$ cat src/rtl/demux12_stream_if.sv
// Stream bundle for demux12_stream: one valid/ready input stream and two valid/ready outputs.
// master = producer/consumer environment, slave = the demultiplexer.
interface demux12_stream_if #(
  parameter int unsigned NBITS = 8
);
  logic [NBITS-1:0] di;
  logic             sel;
  logic             di_valid;
  logic             di_ready;
  logic [NBITS-1:0] do0;
  logic             do0_valid;
  logic             do0_ready;
  logic [NBITS-1:0] do1;
  logic             do1_valid;
  logic             do1_ready;

  modport master (
    output di, sel, di_valid, do0_ready, do1_ready,
    input  di_ready, do0, do0_valid, do1, do1_valid
  );

  modport slave (
    input  di, sel, di_valid, do0_ready, do1_ready,
    output di_ready, do0, do0_valid, do1, do1_valid
  );
endinterface

$ cat src/rtl/demux12_stream.sv
// Registered 1-to-2 stream demux with a one-entry holding register per output channel.
// Optional per-channel delivered-word counters (cnt0/cnt1) are enabled by DEMUX12_CNT_EN.
module demux12_stream #(
  parameter int unsigned NBITS = 8
`ifdef DEMUX12_CNT_EN
  ,
  parameter int unsigned CNT_W = 16
`endif
) (
  input  logic                  clk,
  input  logic                  rst,
  demux12_stream_if.slave       bus
`ifdef DEMUX12_CNT_EN
  ,
  output logic [CNT_W-1:0]      cnt0,
  output logic [CNT_W-1:0]      cnt1
`endif
);

  logic [NBITS-1:0] r_do0;
  logic [NBITS-1:0] r_do1;
  logic             r_do0_valid;
  logic             r_do1_valid;

  logic w_free0;
  logic w_free1;
  logic w_ready;
  logic w_load0;
  logic w_load1;
  logic w_drain0;
  logic w_drain1;

  // A channel can take a word if it is empty or its current word leaves this cycle.
  always_comb begin
    w_free0  = !r_do0_valid || bus.do0_ready;
    w_free1  = !r_do1_valid || bus.do1_ready;
    w_ready  = !rst && (bus.sel ? w_free1 : w_free0);
    w_load0  = bus.di_valid && w_ready && !bus.sel;
    w_load1  = bus.di_valid && w_ready && bus.sel;
    w_drain0 = r_do0_valid && bus.do0_ready;
    w_drain1 = r_do1_valid && bus.do1_ready;
  end

  always_ff @(posedge clk) begin
    if (rst) begin
      r_do0       <= '0;
      r_do0_valid <= 1'b0;
    end else if (w_load0) begin
      r_do0       <= bus.di;
      r_do0_valid <= 1'b1;
    end else if (w_drain0) begin
      r_do0_valid <= 1'b0;
    end
  end

  always_ff @(posedge clk) begin
    if (rst) begin
      r_do1       <= '0;
      r_do1_valid <= 1'b0;
    end else if (w_load1) begin
      r_do1       <= bus.di;
      r_do1_valid <= 1'b1;
    end else if (w_drain1) begin
      r_do1_valid <= 1'b0;
    end
  end

  assign bus.di_ready  = w_ready;
  assign bus.do0       = r_do0;
  assign bus.do0_valid = r_do0_valid;
  assign bus.do1       = r_do1;
  assign bus.do1_valid = r_do1_valid;

`ifdef DEMUX12_CNT_EN
  logic [CNT_W-1:0] r_cnt0;
  logic [CNT_W-1:0] r_cnt1;

  // Counts delivered words; wraps naturally at 2^CNT_W.
  always_ff @(posedge clk) begin
    if (rst) begin
      r_cnt0 <= '0;
      r_cnt1 <= '0;
    end else begin
      if (w_drain0) r_cnt0 <= r_cnt0 + 1'b1;
      if (w_drain1) r_cnt1 <= r_cnt1 + 1'b1;
    end
  end

  assign cnt0 = r_cnt0;
  assign cnt1 = r_cnt1;
`endif

endmodule

$ cat src/flat_wrapper.sv
// flat-port wrapper written by rule: the top's interface ports become plain ports
module demux12_stream_flat 
#(
  parameter int unsigned NBITS = 8

)
  (clk, rst, bus_di, bus_sel, bus_di_valid, bus_do0_ready, bus_do1_ready, bus_di_ready, bus_do0, bus_do0_valid, bus_do1, bus_do1_valid);
  demux12_stream_if #(.NBITS(NBITS)) bus_i ();
  input  logic clk;
  input  logic rst;
  input wire logic [$bits(bus_i.di)-1:0] bus_di;
  input wire logic [$bits(bus_i.sel)-1:0] bus_sel;
  input wire logic [$bits(bus_i.di_valid)-1:0] bus_di_valid;
  input wire logic [$bits(bus_i.do0_ready)-1:0] bus_do0_ready;
  input wire logic [$bits(bus_i.do1_ready)-1:0] bus_do1_ready;
  output wire logic [$bits(bus_i.di_ready)-1:0] bus_di_ready;
  output wire logic [$bits(bus_i.do0)-1:0] bus_do0;
  output wire logic [$bits(bus_i.do0_valid)-1:0] bus_do0_valid;
  output wire logic [$bits(bus_i.do1)-1:0] bus_do1;
  output wire logic [$bits(bus_i.do1_valid)-1:0] bus_do1_valid;
  assign bus_i.di = bus_di;
  assign bus_i.sel = bus_sel;
  assign bus_i.di_valid = bus_di_valid;
  assign bus_i.do0_ready = bus_do0_ready;
  assign bus_i.do1_ready = bus_do1_ready;
  assign bus_di_ready = bus_i.di_ready;
  assign bus_do0 = bus_i.do0;
  assign bus_do0_valid = bus_i.do0_valid;
  assign bus_do1 = bus_i.do1;
  assign bus_do1_valid = bus_i.do1_valid;
  demux12_stream #(.NBITS(NBITS)) u_core (.clk(clk), .rst(rst), .bus(bus_i));
endmodule
$ cat config.mk
export PLATFORM = asap7
export DESIGN_NAME = demux12_stream_flat
export DESIGN_NICKNAME = d
export VERILOG_FILES = /design/src/rtl/demux12_stream_if.sv /design/src/rtl/demux12_stream.sv /design/src/flat_wrapper.sv
export SDC_FILE = /design/constraint.sdc
export NUM_CORES = 1
export LEC_CHECK = 0
export BUFFER_PORTS_ARGS = -buffer_cell BUFx2_ASAP7_75t_R
export CAP_MARGIN = 20
export CELL_PAD_IN_SITES_DETAIL_PLACEMENT = 1
export CELL_PAD_IN_SITES_GLOBAL_PLACEMENT = 2
export CORE_MARGIN = 2.5
export CORE_UTILIZATION = 33
export CORNER = WC
export DETAILED_ROUTE_END_ITERATION = 12
export PLACE_DENSITY_LB_ADDON = 0.08
export SLEW_MARGIN = 20
export SYNTH_ARGS = -nofsm -noshare
export SYNTH_HDL_FRONTEND = slang
export SYNTH_SLANG_ARGS = --single-unit
$ cat constraint.sdc
# times in ps, capacitances in fF
create_clock -name clk -period 620 [get_ports clk]
set_input_delay 124 -clock clk [delete_from_list [all_inputs] [get_ports clk]]
set_output_delay 124 -clock clk [all_outputs]
set_load 1 [all_outputs]
==> impl_metrics.tcl, run 1 <==
set metrics [dict create \
    peakVddDrop_mv 0.906 \
    ys.flop_type "DFFHQNx1" \
    synth.distinct_cells 19 \
    grt.overflow.total 0 \
    period_share_pct 70.4 \
    clk_pin_slew_worst_paths_ps 47 \
    drv_slew 0 \
    finalNetCount 149 \
    cts_tree "built" \
    synth_nets 119 \
    area_growth_pct 21.8 \
    drt_iter0_drc 22 \
    track_usage_pct 2.98 \
    critPathLaunchType "flip-flop" \
    num-fill-cells 268 \
    yosysTopAreaCell "DFFHQNx1" \
    layout_min_cycle_time_ps 437 \
    start_util_pct 35.6 \
    status "finished clean" \
    synth_adder_area_share_pct 0 \
    cap_violations 0 \
    final_common_cell "BUFx2" \
    cts_setup_buffers 0 \
    synth-simple-area-share_pct 30.5 \
    dp.cells 174 \
    via_per_inst 5.41 \
    critPathArrivalTime_ps 313 \
    rsz0062_at_grt "false" \
    die_w_um 11.3 \
    drc 0 \
    switching_share_pct 26.7 \
    most-common-layout-cells "BUFx2, INVx1, DFFHQNx1, NOR2x1, AO21x2" \
    routed_wl_um 309 \
    seq_area_frac_synth_pct 39.6 \
    post-place-ws_ps 158 \
    hp-class "primary input to flip-flop" \
    cts_sinks 18 \
    core_region_area_sq_um 37.2 \
    finalSetupTns_ps 0 \
    grt_pass1_vias 1015 \
    ctsHoldBuffers 0 \
    drive_gt1_share_pct 44.4 \
    synth_compound_gate_area_share_pct 15.0 \
    netlist_area_sq_um 13.3 \
    cts.path.max_buffers 2 \
    dp_hpwl_um 255 \
    critPathMaxFanout 10 \
    die-height_um 11.3 \
    power_frac_seq_pct 58.0 \
    required_ps 496 \
    yosys_register_bits 18 \
    grt_pass1_wl_um 481 \
    critPathCaptureType "output pin" \
    place.gp.congestion 0.478 \
    synthTopCellsByArea "DFFHQNx1, AO21x2, NOR2x1, AND5x1, INVx1" \
    stdcell_area_sq_um 16.1 \
    synth_comb_area_leader "simple AND/OR/NAND/NOR gates" \
    setup-violations-final 0 \
    p_sw_w 0.0000138 \
    stdcell_count 177 \
    num_io_pins 33 \
    synth_cells 105 \
    hold_viol 0 \
    wire_per_inst_um 1.75 \
    clk_latency_ps 65 \
    worstSetupPathType "flip-flop to output pin" \
    ctsResizeCount 0 \
    p_leak_nw 201 \
    combPwrFrac_pct 19.0 \
    avgSynthCellArea_sq_um 0.126 \
    final_core_util_pct 43.4 \
    placementRows 22 \
    worstMarginPinSlew_ps 118 \
    antenna_left 0 \
    cts_buffers 3 \
    placed_area_sq_um 15.9 \
    grt_max_degree 19 \
    fin_worst_skew_ps 0.365 \
    max_freq_mhz 2290 \
    synth_xor_area_share_pct 0 \
    async_flop_share_pct 0 \
    p_int_w 0.0000376 \
    p_clk_share_pct 23.1 \
    port_buffers 32 \
    synth_top_area_share_pct 39.6 \
    powerDensity_mw_per_mm2 3200 \
    dr.pass1.iters 2 \
    fin_ws_ps 183 \
    cts_root_buf "BUFx2" \
    antennaDiodeCount 0 \
    cts_max_level 1 \
    ys_warn_count 1 \
    die_area_sq_um 129 \
    dr_total_vias 958 \
    max_slew_margin_pct 63.1 \
]
[power groups by stage]
stage	clock, W	combinational [W]	sequential [W]
after floorplan	0	0.00000705	0.0000309
after global placement	0	0.00000990	0.0000311
after detailed placement	0	0.00000999	0.0000311
after CTS	0.0000121	0.0000100	0.0000299
after global routing	0.0000127	0.0000105	0.0000300
final	0.0000119	0.00000979	0.0000299
[cells in the mapped netlist (2+ instances only)]
cell type / instances
AO21x2: 16
BUFx4f: 2
AND4x1: 8
INVx1: 19
NOR2x1: 17
BUFx6f: 4
AND5x1: 8
DFFHQNx1: 18
AOI21x1: 2
OR2x2: 2
[per-layer routing]
layer  track usage [%]  routed length, um  share of wire (%)  vias up
M1                   -                  -                  -      405
M2                5.74                123                 40      485
M3                5.21                124                 40       53
M4                2.81                 48                 16       15
M5                1.01                 11                3.6        0
M6                   0                  0                  0        0
M7                   0                  0                  0        -
[per-stage QoR]
stage,hold slack (ps),power (W)
global placement,114,0.0000410
finish,95.5,0.0000516
CTS,95.2,0.0000520
floorplan,110,0.0000380
detailed placement,114,0.0000410
global route,94.9,0.0000532
[final timing paths]
kind / startpoint / end / slack [ps] / depth (start not counted)
setup / recovery: u_core.bus.do1_valid$_SDFFE_PP0P_ / bus_di_ready / 183 / 3
hold / removal: rst / u_core.bus.do0_valid$_SDFFE_PP0P_ / 95 / 2
setup reg to reg: u_core.bus.do1_valid$_SDFFE_PP0P_ / u_core.bus.do1[3]$_SDFFE_PP0P_ / 352 / 3
hold reg to reg: u_core.bus.do1[7]$_SDFFE_PP0P_ / u_core.bus.do1[7]$_SDFFE_PP0P_ / 114 / 2
[worst max-delay path, cell delays in order (launching register included)]
cell	delay, ps
DFFHQNx1	98
OR2x2	61
OA211x2	56
BUFx2	33
[final cells by class]
class | instances | area (sq um) | area share [%]
sequential | 18 | 5.25 | 32.5
inverter | 21 | 0.962 | 5.96
tap | 44 | 1.28 | 7.95
clock buffer | 3 | 0.219 | 1.36
timing repair buffer | 33 | 2.41 | 14.9
multi-input combinational | 58 | 6.02 | 37.3
[sequential cells by signal, summed over array words and instances, names as in the netlist]
register and count:
u_core.bus.do0_valid 1, u_core.bus.do1 8, u_core.bus.do1_valid 1, u_core.bus.do0 8
[cell families (layout without fill, tap and decap cells)]
family / count (synthesis) / after routing
and+or+nand+nor: 39 / 39
buffers and inverters: 29 / 57
DFF: 18 / 18
AOI/OAI and AO/OA: 19 / 19
(Power assumes the default switching activity.)
==> inputs of run 2 (changes only) <==
CORE_UTILIZATION = 28   (was 33)
clock period = 380 ps   (was 620 ps; I/O delays follow)
==> impl_metrics.tcl, run 2 (synthesis gave the netlist of run 1 again) <==
set metrics [dict create \
    antenna_left 0 \
    layout_min_cycle_time_ps 371 \
    ctsHoldBuffers 0 \
    required_ps 304 \
    period_share_pct 97.6 \
    most-common-layout-cells "BUFx2, INVx1, DFFHQNx1, NOR2x1, AO21x2" \
    p_clk_share_pct 22.8 \
    grt_pass1_vias 1000 \
    die_w_um 11.9 \
    cts_max_level 1 \
    critPathArrivalTime_ps 295 \
    drv_slew 0 \
    fin_worst_skew_ps 0.443 \
    critPathCaptureType "output pin" \
    finalNetCount 155 \
    p_leak_nw 211 \
    cts_buffers 3 \
    clk_pin_slew_worst_paths_ps 46 \
    hold_viol 0 \
    status "finished clean" \
    cts_root_buf "BUFx2" \
    dp_hpwl_um 264 \
    drt_iter0_drc 29 \
    track_usage_pct 2.77 \
    die_area_sq_um 141 \
    regToRegSetupSlack_ps 89 \
    grt_pass1_wl_um 479 \
    antennaDiodeCount 0 \
    worstMarginPinSlew_ps 98.9 \
    core_region_area_sq_um 44.1 \
    via_per_inst 5.08 \
    p_sw_w 0.0000226 \
    reg2reg_to "u_core.bus.do1[4]$_SDFFE_PP0P_" \
    max_slew_margin_pct 69.1 \
    cts.path.max_buffers 2 \
    critPathMaxFanout 3 \
    wire_per_inst_um 1.71 \
    combPwrFrac_pct 19.6 \
    setup-violations-final 0 \
    grt_max_degree 18 \
    endpoint "bus_di_ready" \
    cap_violations 0 \
    post-place-ws_ps 49.0 \
    r2r_cells 4 \
    finalSetupTns_ps 0 \
    powerDensity_mw_per_mm2 5040 \
    routed_wl_um 319 \
    peakVddDrop_mv 0.887 \
    routed-wl-m3_um 126 \
    drive_gt1_share_pct 46.8 \
    cts_sinks 18 \
    start_util_pct 30.1 \
    drc 0 \
    worstSetupPathType "flip-flop to output pin" \
    max_freq_mhz 2700 \
    cp-startpoint "u_core.bus.do0_valid$_SDFFE_PP0P_" \
    fin_ws_ps 9.00 \
    stdcell_area_sq_um 16.8 \
    hp-class "primary input to flip-flop" \
    port_buffers 32 \
    grt.overflow.total 0 \
    area_growth_pct 26.6 \
    p_int_w 0.0000619 \
    num-fill-cells 283 \
    final_common_cell "BUFx2" \
    switching_share_pct 26.7 \
    die-height_um 11.9 \
    r2r_start "u_core.bus.do1_valid$_SDFFE_PP0P_" \
    num_io_pins 33 \
    dr_total_vias 950 \
    wl_m2_um 130 \
    cts_tree "built" \
    power_frac_seq_pct 57.6 \
    m4_length_um 51 \
    placed_area_sq_um 16.2 \
    hold_ws_ps 59.3 \
    placementRows 24 \
    dr.pass1.iters 2 \
    place.gp.congestion 0.477 \
    clk_latency_ps 65 \
    critPathLaunchType "flip-flop" \
]
[run 2: metrics by stage]
stage / instances / util [%] / power (W)
final: 187 / 38.1 / 0.0000847
after global routing: 187 / 38.1 / 0.0000877
after CTS: 184 / 37.4 / 0.0000856
after detailed placement: 180 / 36.7 / 0.0000671
after global placement: 180 / 36.7 / 0.0000670
after floorplan: 105 / - / 0.0000619
[run 2: what timing repair did]
item	4_1_cts	5_1_grt
setup endpoints to repair	1	1
resized for setup	0	1
gates cloned	0	0
setup buffers	1	3
pin swaps	0	1
[run 2: worst max-delay path, stage by stage, from the launching register on]
cell,delay [ps]
DFFHQNx1,95
OR3x1,49
OA211x2,53
BUFx2,33
[run 2: layout make-up]
type	count	area [sq um]	area share, %
Clock buffer	3	0.219	1.30
Multi-Input combinational cell	58	6.11	36.4
Timing Repair Buffer	39	2.84	16.9
Tap cell	48	1.40	8.34
Inverter	21	0.962	5.73
Sequential cell	18	5.25	31.3
[run 2: per-layer routing]
metal	up-vias	GRT usage (%)	share of wire (%)
M3	40	4.73	39
M1	418	-	-
M5	0	0.857	3.1
M2	480	5.34	41
M4	12	2.78	16
M7	-	0	0
M6	0	0	0
[run 2: power by group through the flow]
stage	Sequential (W)	Combinational, W	Clock [W]
after CTS	0.0000488	0.0000167	0.0000201
after global routing	0.0000489	0.0000178	0.0000211
after detailed placement	0.0000506	0.0000165	0
after floorplan	0.0000505	0.0000114	0
final	0.0000487	0.0000166	0.0000193
after global placement	0.0000506	0.0000164	0
[run 2: worst min-delay path by stage]
stage                                               from  depth (start not counted)                              to
after global routing                           bus_di[5]                          3  u_core.bus.do0[5]$_SDFFE_PP0P_
after global placement    u_core.bus.do0[5]$_SDFFE_PP0P_                          2  u_core.bus.do0[5]$_SDFFE_PP0P_
final                                          bus_di[1]                          3  u_core.bus.do0[1]$_SDFFE_PP0P_
after CTS                                      bus_di[1]                          3  u_core.bus.do0[1]$_SDFFE_PP0P_
after detailed placement  u_core.bus.do0[2]$_SDFFE_PP0P_                          2  u_core.bus.do0[2]$_SDFFE_PP0P_
after floorplan                                bus_di[0]                          2  u_core.bus.do0[0]$_SDFFE_PP0P_
